### config.mk
export PLATFORM = asap7
export DESIGN_NAME = bit_population_counter_stream
export DESIGN_NICKNAME = d
export VERILOG_FILES = /design/src/rtl/bit_population_counter_stream.sv
export SDC_FILE = /design/constraint.sdc
export NUM_CORES = 1
export LEC_CHECK = 0
export BUFFER_PORTS_ARGS = -buffer_cell BUFx2_ASAP7_75t_R
export CAP_MARGIN = 10
export CORE_MARGIN = 1
export CORE_UTILIZATION = 58
export CORNER = WC
export DETAILED_ROUTE_END_ITERATION = 6
export MAX_ROUTING_LAYER = M5
export PLACE_DENSITY = 0.75
export SYNTH_ARGS = -nofsm -noshare
export SYNTH_HDL_FRONTEND = slang
export SYNTH_HIERARCHICAL = 1
export SYNTH_MINIMUM_KEEP_SIZE = 0
export SYNTH_SLANG_ARGS = --single-unit
### constraint.sdc
# times in ps, capacitances in fF
create_clock -name clk_i -period 1095 [get_ports clk_i]
set_clock_uncertainty 20 [all_clocks]
set_input_delay 54.75 -clock clk_i [delete_from_list [all_inputs] [get_ports clk_i]]
set_output_delay 54.75 -clock clk_i [all_outputs]
set_load 1 [all_outputs]
### src/rtl/bit_population_counter_stream.sv
// Streaming bit-statistics pipeline: ones / zeros / CLZ / CTZ of a WIDTH-bit word,
// one CHUNK per register stage, valid/ready handshake with a global stall.

module bpc_stage #(
    parameter int WIDTH = 32,
    parameter int CHUNK = 8,
    parameter int K     = 0,
    parameter int CW    = $clog2(WIDTH) + 1
) (
    input  logic             clk_i,
    input  logic             rst_ni,
    input  logic             advance,
    input  logic             vld_in,
    input  logic [WIDTH-1:0] word_in,
    input  logic [1:0]       op_in,
    input  logic [CW-1:0]    cnt_in,
    input  logic             found_in,
    output logic             vld_out,
    output logic [WIDTH-1:0] word_out,
    output logic [1:0]       op_out,
    output logic [CW-1:0]    cnt_out,
    output logic             found_out
);
    logic [CHUNK-1:0] chunk;
    logic [CW-1:0]    pop;
    logic [CW-1:0]    tz;
    logic [CW-1:0]    cnt_nxt;
    logic             found_nxt;

    always_comb begin
        chunk = word_in[K*CHUNK +: CHUNK];
        pop   = '0;
        for (int i = 0; i < CHUNK; i++) begin
            if (chunk[i]) pop = pop + CW'(1);
        end
        // an empty chunk contributes its full width to the zero run
        tz = CW'(CHUNK);
        for (int i = CHUNK - 1; i >= 0; i--) begin
            if (chunk[i]) tz = CW'(i);
        end
        cnt_nxt   = cnt_in;
        found_nxt = found_in;
        if (!op_in[1]) begin
            cnt_nxt = cnt_in + pop;
        end else if (!found_in) begin
            cnt_nxt   = cnt_in + tz;
            found_nxt = |chunk;
        end
    end

    always_ff @(posedge clk_i or negedge rst_ni) begin
        if (!rst_ni) begin
            vld_out   <= 1'b0;
            word_out  <= '0;
            op_out    <= '0;
            cnt_out   <= '0;
            found_out <= 1'b0;
        end else if (advance) begin
            vld_out   <= vld_in;
            word_out  <= word_in;
            op_out    <= op_in;
            cnt_out   <= cnt_nxt;
            found_out <= found_nxt;
        end
    end
endmodule

module bit_population_counter_stream #(
    parameter int WIDTH = 32,
    parameter int CHUNK = 8
) (
    input  logic                     clk_i,
    input  logic                     rst_ni,
    input  logic [WIDTH-1:0]         data_i,
    input  logic [1:0]               op_i,
    input  logic                     data_val_i,
    output logic                     data_rdy_o,
    output logic [$clog2(WIDTH):0]   data_o,
    output logic [1:0]               op_o,
    output logic                     data_val_o,
    input  logic                     data_rdy_i
);
    localparam int STAGES = WIDTH / CHUNK;
    localparam int CW     = $clog2(WIDTH) + 1;

    if (WIDTH < 2 || (WIDTH % CHUNK) != 0) begin : g_bad_param
        $error("bit_population_counter_stream: WIDTH must be >= 2 and a multiple of CHUNK");
    end

    logic [STAGES:0]            vld_pipe;
    logic [STAGES:0][WIDTH-1:0] word_pipe;
    logic [STAGES:0][1:0]       op_pipe;
    logic [STAGES:0][CW-1:0]    cnt_pipe;
    logic [STAGES:0]            found_pipe;
    logic                       advance;
    logic [WIDTH-1:0]           w;

    assign advance    = ~data_val_o | data_rdy_i;
    assign data_rdy_o = advance;

    // zeros become ones for op 01; CLZ becomes CTZ of the reversed word
    always_comb begin
        w = data_i;
        case (op_i)
            2'b01: w = ~data_i;
            2'b10: for (int i = 0; i < WIDTH; i++) w[i] = data_i[WIDTH-1-i];
            default: w = data_i;
        endcase
    end

    assign vld_pipe[0]   = data_val_i;
    assign word_pipe[0]  = w;
    assign op_pipe[0]    = op_i;
    assign cnt_pipe[0]   = '0;
    assign found_pipe[0] = 1'b0;

    for (genvar k = 0; k < STAGES; k++) begin : g_stage
        bpc_stage #(
            .WIDTH (WIDTH),
            .CHUNK (CHUNK),
            .K     (k),
            .CW    (CW)
        ) u_stage (
            .clk_i     (clk_i),
            .rst_ni    (rst_ni),
            .advance   (advance),
            .vld_in    (vld_pipe[k]),
            .word_in   (word_pipe[k]),
            .op_in     (op_pipe[k]),
            .cnt_in    (cnt_pipe[k]),
            .found_in  (found_pipe[k]),
            .vld_out   (vld_pipe[k+1]),
            .word_out  (word_pipe[k+1]),
            .op_out    (op_pipe[k+1]),
            .cnt_out   (cnt_pipe[k+1]),
            .found_out (found_pipe[k+1])
        );
    end

    assign data_val_o = vld_pipe[STAGES];
    assign data_o     = cnt_pipe[STAGES];
    assign op_o       = op_pipe[STAGES];

    logic unused_tail;
    assign unused_tail = ^{word_pipe[STAGES], found_pipe[STAGES]};
endmodule

==> metrics, run 1 <==
detailed router's first-iteration violation count=201; I/O pin total=48; CP Cell Sequence=INVx1 -> XNOR2x2 -> XNOR2x2 -> XOR2x2 -> FAx1 -> AND2x2 -> XNOR2x2 -> FAx1 -> INVx1 -> OA211x2 -> OR3x1 -> OR3x1 -> AOI21x1 -> OA31x2; final instance area=121 sq um; critical path depth=14; RSZ-0062 raised after global routing=no; die height=15.9 um; Crit path buffers/inverters=2; M3 routed WL=882 um; fin nets=1098; Global Route Usage Sum=11.6%; Starting Density=58.6%; Mapped Area=112 sq um; Fin Setup TNS=0 ps; critical-path maximum fanout=10; Final Hold Viols=0; ratio of cells with drive above 1 in the final layout=37.4%; vias in the first global route=6676; Post-Synthesis Cells=913; reg2reg end=g_stage[3].u_stage/cnt_out[5]; Die Span X=15.9 um; WL M2=710 um; DR pass1 iterations=4; Routed Antenna Nets=0; Worst Path Required=1145 ps; CP max stage delay=103 ps; kind of cell adding the most delay to the critical path=XOR/XNOR gates; WL per Instance=1.53 um; Avg Inst Size Synth=0.122 sq um; startpoint types=register; Warnings, synthesis=36; fillcell total=1127; clock buffer depth=2; # Max-Cap Violations=0; number of setup violations in the final report=0; HPWL Detailed=1.34 mm; outcome=complete, no violations; Critical Path End=g_stage[3].u_stage/cnt_out[5]; Vias=7477; critical register-to-register path startpoint=g_stage[2].u_stage/word_out[25]; H-tree Lvls=3; critical path arrival=951 ps; Via density=6.54; crit path from=g_stage[2].u_stage/word_out[25]; Slew @ Worst Pin=223 ps; Max VDD drop=2130 uV; part of the cycle the worst path needs=82.3%; Skew-Pair Late Insertion Delay=97 ps; first-pass GRT wire length=3.01 mm; CTS clk-pin slew, worst paths=42 ps; DP Area=118 sq um; CP max stage cell=FAx1; largest net degree at the start of global routing=62; TritonCTS Buffers=9; TritonCTS clock tree=done; core area=190 sq um; grt total ovfl=0; Min-Delay Path Class=primary input to async pin; row count=51; Slew HR=30.3%; most frequent CP cell=XNOR2x2; r2r setup slk=194 ps; drt total wl=1.75 mm; clk root buf=BUFx4; CP endpoint kind=register; M4 Wirelength=126 um; crit path time final=901 ps; CP Class=register to register; clock sink count=87; buffers added on ports=47; diode count=0; P_leak=1.08 uW; Post-route DRC=0; Slew Limit Fails=0; synth-to-layout area growth=8.27%; power density over the cells=6020 nW/um^2; Placer Congestion=0.631; worst r2r path cells=14; Max Fclk=1110 MHz; DIE AREA=252 sq um
worst min-delay path: stages:
cell and delay [ps]:
BUFx2 19, BUFx2 23, BUFx2 23, BUFx4 56
worst min-delay path by stage:
stage,endpoint,slack (ps),startpoint
6_report,g_stage[1].u_stage/cnt_out[5],14,rst_ni
5_1_grt,g_stage[0].u_stage/vld_out,8,data_val_i
4_1_cts,g_stage[0].u_stage/vld_out,10,data_val_i
3_3_place_gp,g_stage[1].u_stage/word_out[26],81,g_stage[1].u_stage/word_out[26]
2_1_floorplan,g_stage[0].u_stage/cnt_out[0],7,rst_ni
3_5_place_dp,g_stage[0].u_stage/word_out[28],82,g_stage[0].u_stage/word_out[28]
report_power, final:
part / switching (uW) / leakage [uW] / internal [uW]
clock network: 27.9 / 0.0292 / 17.5
logic: 253 / 0.834 / 297
registers: 10.6 / 0.212 / 120
total: 292 / 1.08 / 435
layer usage:
layer	vias to the layer above	track usage (%)	share of wire [%]
M1	3036	-	-
M2	4118	21.8	41
M3	292	18.1	50
M4	31	1.73	7.2
M5	0	1.79	1.8
M6	0	-	0
M7	-	-	0
timing repair:
action / 4_1_cts / 5_1_grt
setup buffers: 0 / 0
hold buffers: 5 / 0
endpoints found under the hold margin: 55 / 0
resized for setup: 0 / 0
area by class of cell:
type / instances / area [sq um] / share of cell area (%)
Tie cell: 110 / 4.81 / 3.98
Multi-Input combinational cell: 598 / 66.0 / 54.6
Clock inverter: 6 / 1.02 / 0.845
Sequential cell: 87 / 33.0 / 27.3
Tap cell: 102 / 2.97 / 2.46
Inverter: 170 / 7.46 / 6.18
Timing Repair Buffer: 60 / 4.46 / 3.69
Clock buffer: 10 / 1.12 / 0.929
flip-flops by register name, indices dropped and copies added (netlist names):
register / flops
g_stage.u_stage/cnt_out: 24
g_stage.u_stage/found_out: 3
g_stage.u_stage/op_out: 8
g_stage.u_stage/vld_out: 4
g_stage.u_stage/word_out: 48
through the flow:
| stage | setup slack [ps] | utilization (%) | hold WS (ps) | instances | total power [uW] |
|---|---|---|---|---|---|
| 5_1_grt | 163 | 63.5 | 8.15 | 1143 | 760 |
| 3_5_place_dp | 154 | 62.2 | 81.6 | 1122 | 684 |
| 4_1_cts | 197 | 63.5 | 10.3 | 1143 | 729 |
| 3_3_place_gp | 170 | 62.2 | 81.1 | 1122 | 678 |
| 2_1_floorplan | 233 | - | 6.50 | 1018 | 649 |
| 6_report | 194 | 63.5 | 13.7 | 1143 | 727 |
layout by cell type (no fill, tap or decap), types with 2 or more instances in the layout:
master / count
DFFASRHQNx1: 87
AOI22x1: 4
NOR3x1: 4
BUFx3: 4
AND5x1: 4
MAJx2: 4
AND3x1: 24
AND4x1: 4
XNOR2x2: 32
OA21x2: 19
OAI21x1: 4
OR4x1: 20
AO21x2: 24
BUFx4: 10
INVx2: 2
NOR2x1: 8
BUFx2: 55
OA31x2: 8
AOI21x1: 12
OA211x2: 60
FAx1: 24
XOR2x2: 44
AO21x1: 119
CKINVDCx5p33: 2
TIELOx1: 23
NAND3x1: 4
AND2x2: 84
NAND2x1: 40
OR2x2: 36
TIEHIx1: 87
OR3x1: 16
INVx1: 168
Note: power is estimated with default switching activity, not from simulation.
==> run 2, diff against run 1 <==
clock period = 917 ps   (was 1095 ps; I/O delays follow)
==> metrics, run 2 (synthesized netlist as in run 1, its figures left out) <==
Non-Filler Instances=1154; I/O pin total=48; Global Route Usage Sum=11.6%; Skew-Pair Late Insertion Delay=96 ps; M3 routed WL=913 um; Final Hold Viols=0; # hold bufs at CTS=4; ratio of cells with drive above 1 in the final layout=38.0%; r2r setup slk=34 ps; WL per Instance=1.52 um; first-pass GRT wire length=3.02 mm; drt total wl=1.75 mm; outcome=complete, no violations; die height=15.9 um; Top reg by flops=g_stage.u_stage/word_out; Post-route DRC=0; CP Class=register to register; Crit path buffers/inverters=2; Slew Limit Fails=0; critical path arrival=930 ps; TritonCTS clock tree=done; clock buffer depth=2; Via density=6.49; Vias=7488; DR pass1 iterations=4; detailed router's first-iteration violation count=215; Routed Antenna Nets=0; power density over the cells=7180 nW/um^2; CP Cell Sequence=INVx1 -> XNOR2x2 -> XNOR2x2 -> XOR2x2 -> FAx1 -> AND2x2 -> XNOR2x2 -> FAx1 -> INVx1 -> OA211x2 -> OR3x1 -> OR3x1 -> AOI21x1 -> OA31x2; diode count=0; TritonCTS Buffers=9; Fin Setup TNS=0 ps; Max Fclk=1130 MHz; clock share of power=6.0%; most frequent CP cell=XNOR2x2; Net Sw Frac=40.0%; Cell Int Power=521 uW; RSZ-0062 raised after global routing=no; largest net degree at the start of global routing=61; part of the cycle the worst path needs=96.3%; fin nets=1109; worst hold slack=18.1 ps; Worst Path Required=964 ps; synth-to-layout area growth=8.69%; P_leak=1.09 uW; Post-CTS Setup Repair Bufs=0; H-tree Lvls=3; Sequential Power Share=18.0%; clk root buf=BUFx4; row count=51; CP endpoint kind=register; crit path time final=883 ps; core area=190 sq um; number of setup violations in the final report=0; grt total ovfl=0; Max VDD drop=2880 uV; Placer Congestion=0.631; crit path from=g_stage[0].u_stage/word_out[10]; Logic pwr share=76.1%; placed instance count=1133; # Max-Cap Violations=0; worst r2r path cells=14; clock sink count=87; buffers added on ports=47; Slew @ Worst Pin=238 ps; M4 Wirelength=107 um; most common cell after layout, fill and taps aside=INVx1; CP max stage delay=102 ps; biggest regs=g_stage.u_stage/word_out x48, g_stage.u_stage/cnt_out x24, g_stage.u_stage/op_out x8; HPWL Detailed=1.35 mm; WL M2=693 um; kind of cell adding the most delay to the critical path=XOR/XNOR gates; CTS clk-pin slew, worst paths=42 ps; critical register-to-register path startpoint=g_stage[0].u_stage/word_out[10]; CP max stage cell=FAx1; max reg flops=48; Die Span X=15.9 um; switching power=349 uW; DIE AREA=252 sq um; reg2reg end=g_stage[1].u_stage/cnt_out[5]; critical-path maximum fanout=7; startpoint types=register; vias in the first global route=6933; Min-Delay Path Class=primary input to async pin; Slew HR=25.7%; Starting Density=58.6%; most frequent cells in the layout=168 x INVx1, 119 x AO21x1, 87 x DFFASRHQNx1, 87 x TIEHIx1, 84 x AND2x2
-- run 2: cell count changes in the layout (fill, tap and decap cells not counted), sizes merged --
cell / before / now
BUF: 70 / 81
CKINVDC: 2 / 0
INV: 174 / 176
-- run 2: how the worst max path moves through the flow --
stage                                    end  cells past startpoint  slack, ps
6_report       g_stage[1].u_stage/cnt_out[5]                     14         34
5_1_grt        g_stage[1].u_stage/cnt_out[5]                     14          3
4_1_cts        g_stage[1].u_stage/cnt_out[5]                     14         38
3_5_place_dp   g_stage[1].u_stage/cnt_out[4]                     14         44
3_3_place_gp   g_stage[2].u_stage/cnt_out[5]                     14         61
2_1_floorplan  g_stage[0].u_stage/cnt_out[2]                     18         64
-- run 2: power groups by stage --
stage	logic [uW]	registers [uW]	clock network [uW]
after floorplan	617	158	0
after global placement	656	159	0
after detailed placement	662	159	0
after CTS	664	157	52.4
after global routing	698	158	55.5
final	663	156	52.2
-- run 2: area by class of cell --
cell class,instances,area [sq um]
Sequential cell,87,33.0
Inverter,170,7.46
Tap cell,102,2.97
Clock inverter,6,0.525
Fill cell,1103,69.1
Timing Repair Buffer,71,5.42
Tie cell,110,4.81
Clock buffer,10,1.12
Multi-Input combinational cell,598,66.0
-- run 2: worst reg2reg max path, delay by kind of cell (launching register included) --
kind | cells | stage delay [ps]
xor gates and xnor gates | 4 | 222
and+or+nand+nor | 3 | 168
adders and majority gates | 2 | 138
AOI/OAI and AO/OA | 3 | 123
DFF | 1 | 92
buffers and inverters | 2 | 91
-- run 2: per-layer routing --
metal | GRT usage [%] | share of wire (%)
M2 | 20.9 | 40
M3 | 18.8 | 52
M4 | 1.77 | 6.1
M5 | 1.96 | 2.0
M6 | - | 0
M7 | - | 0
-- run 2: through the flow --
stage          utilization (%)  cell area [sq um]  power (uW)  setup WS, ps
3_5_place_dp              62.6                119         821          43.5
5_1_grt                   63.7                121         912          2.52
6_report                  63.7                121         871          34.1
2_1_floorplan                -                116         775          64.0
3_3_place_gp              62.6                119         815          60.7
4_1_cts                   63.7                121         873          37.7
==> run 3, diff against run 2 <==
CORE_ASPECT_RATIO = 2   (was not set)
==> metrics, run 3 (synthesized netlist as in run 1, its figures left out) <==
outcome=complete, no violations; Slew HR=25.7%; number of setup violations in the final report=0; clk root buf=BUFx4; total power draw=884 uW; crit path from=g_stage[1].u_stage/word_out[18]; part of the cycle the worst path needs=95.9%; clock buffer depth=2; fillcell total=1100; CP max stage cell=FAx1; Worst Path Required=966 ps; critical path arrival=928 ps; worst r2r path cells=14; Net Sw Frac=39.9%; pre-CTS setup slack=43.5 ps; Post-route DRC=0; max reg flops=48; Logic pwr share=76.0%; Slew Limit Fails=0; die height=21.6 um; Global Route Usage Sum=12.6%; CP Class=register to register; Min-Delay Path Class=primary input to async pin; critical register-to-register path startpoint=g_stage[1].u_stage/word_out[18]; DR pass1 iterations=4; TritonCTS clock tree=done; drt total wl=1.89 mm; switching power=352 uW; CP Cell Sequence=INVx1 -> XNOR2x2 -> XNOR2x2 -> XOR2x2 -> FAx1 -> AND2x2 -> XNOR2x2 -> FAx1 -> INVx1 -> OA211x2 -> OR3x1 -> OR3x1 -> AOI21x1 -> OA31x2; Top reg by flops=g_stage.u_stage/word_out; row count=72; clock sink count=87; core area=190 sq um; Placer Congestion=0.575; crit path time final=879 ps; Vias=7449; critical-path maximum fanout=7; Slew @ Worst Pin=238 ps; r2r setup slk=38 ps; Starting Density=58.7%; Max Fclk=1140 MHz; Skew-Pair Late Insertion Delay=97 ps; synth-to-layout area growth=10.2%; first-pass GRT wire length=3.20 mm; vias in the first global route=7194; Fin Setup TNS=0 ps; worst hold slack=5.57 ps; reg2reg end=g_stage[2].u_stage/cnt_out[5]; H-tree Lvls=3; RSZ-0062 raised after global routing=no; Via density=6.21; clock share of power=6.4%; biggest regs=g_stage.u_stage/word_out x48, g_stage.u_stage/cnt_out x24, g_stage.u_stage/op_out x8; setup ws final=37.9 ps; Cell Int Power=530 uW; I/O pin total=48; grt total ovfl=0; TritonCTS Buffers=9; largest net degree at the start of global routing=74; # Max-Cap Violations=0; CP max stage delay=105 ps; Sequential Power Share=17.7%; CP endpoint kind=register; Critical Path End=g_stage[2].u_stage/cnt_out[5]; WL per Instance=1.57 um; most common cell after layout, fill and taps aside=INVx1; Routed Antenna Nets=0; Die Span X=11.8 um; power density over the cells=7190 nW/um^2; HPWL Detailed=1.52 mm; CTS clk-pin slew, worst paths=39 ps; Max VDD drop=4320 uV; fin nets=1112; ratio of cells with drive above 1 in the final layout=38.2%; startpoint types=register; detailed router's first-iteration violation count=151; P_leak=1.10 uW; most frequent cells in the layout=168 x INVx1, 119 x AO21x1, 87 x DFFASRHQNx1, 87 x TIEHIx1, 84 x AND2x2; diode count=0; most frequent CP cell=XNOR2x2; DIE AREA=255 sq um; Final Hold Viols=0; buffers added on ports=47
## run 3: power groups by stage
stage	clock network (uW)	logic [uW]	registers, uW
after floorplan	0	617	158
after detailed placement	0	668	159
after global routing	59.7	708	158
final	56.2	671	156
after CTS	57.1	670	156
after global placement	0	662	159
## run 3: timing repair
| item | in CTS | in global routing |
|---|---|---|
| hold endpoints to repair | 58 | 0 |
| setup buffers | 0 | 1 |
| endpoints found under the setup margin | 0 | 1 |
| hold buffers | 5 | 0 |
## run 3: final cells by class
class / count / area [sq um] / share of cell area (%)
inverters: 170 / 7.46 / 6.07
repair buffers: 74 / 5.64 / 4.59
tie cells: 110 / 4.81 / 3.91
clock buffers: 13 / 1.57 / 1.28
clock inverters: 3 / 0.277 / 0.225
flip-flops and latches: 87 / 33.0 / 26.8
multi-input cells: 598 / 66.0 / 53.7
well taps: 144 / 4.20 / 3.42
## run 3: per-layer routing
layer	vias up	track usage, %	wire, um
M6	0	-	0
M7	-	-	0
M5	0	2.76	50
M4	35	1.63	82
M1	3065	-	-
M2	4125	17.3	581
M3	224	24.3	1170
## run 3: how the worst min path moves through the flow
stage               slack, ps  cells past startpoint                               to
CTS                         9                      4  g_stage[1].u_stage/word_out[17]
finish                      6                      4  g_stage[1].u_stage/word_out[16]
global placement           77                      1  g_stage[1].u_stage/word_out[17]
global route                7                      4  g_stage[1].u_stage/word_out[16]
detailed placement         76                      1  g_stage[0].u_stage/word_out[16]
floorplan                  -2                      0    g_stage[0].u_stage/cnt_out[0]
## run 3: per-stage QoR
step | util, % | std cells | cell area (sq um)
5_1_grt | 64.7 | 1199 | 123
4_1_cts | 64.7 | 1198 | 123
2_1_floorplan | - | 1018 | 116
6_report | 64.7 | 1199 | 123
3_5_place_dp | 63.4 | 1177 | 121
3_3_place_gp | 63.4 | 1177 | 121
## run 3: worst max-delay path, delay by kind of cell (launching register included)
family | cells | cell delay, ps
XOR/XNOR | 4 | 221
AND/OR/NAND/NOR | 3 | 168
adder cells (fa/ha/maj) | 2 | 139
AO/OA/AOI/OAI | 3 | 122
flip-flops | 1 | 92
buffers and inverters | 2 | 87
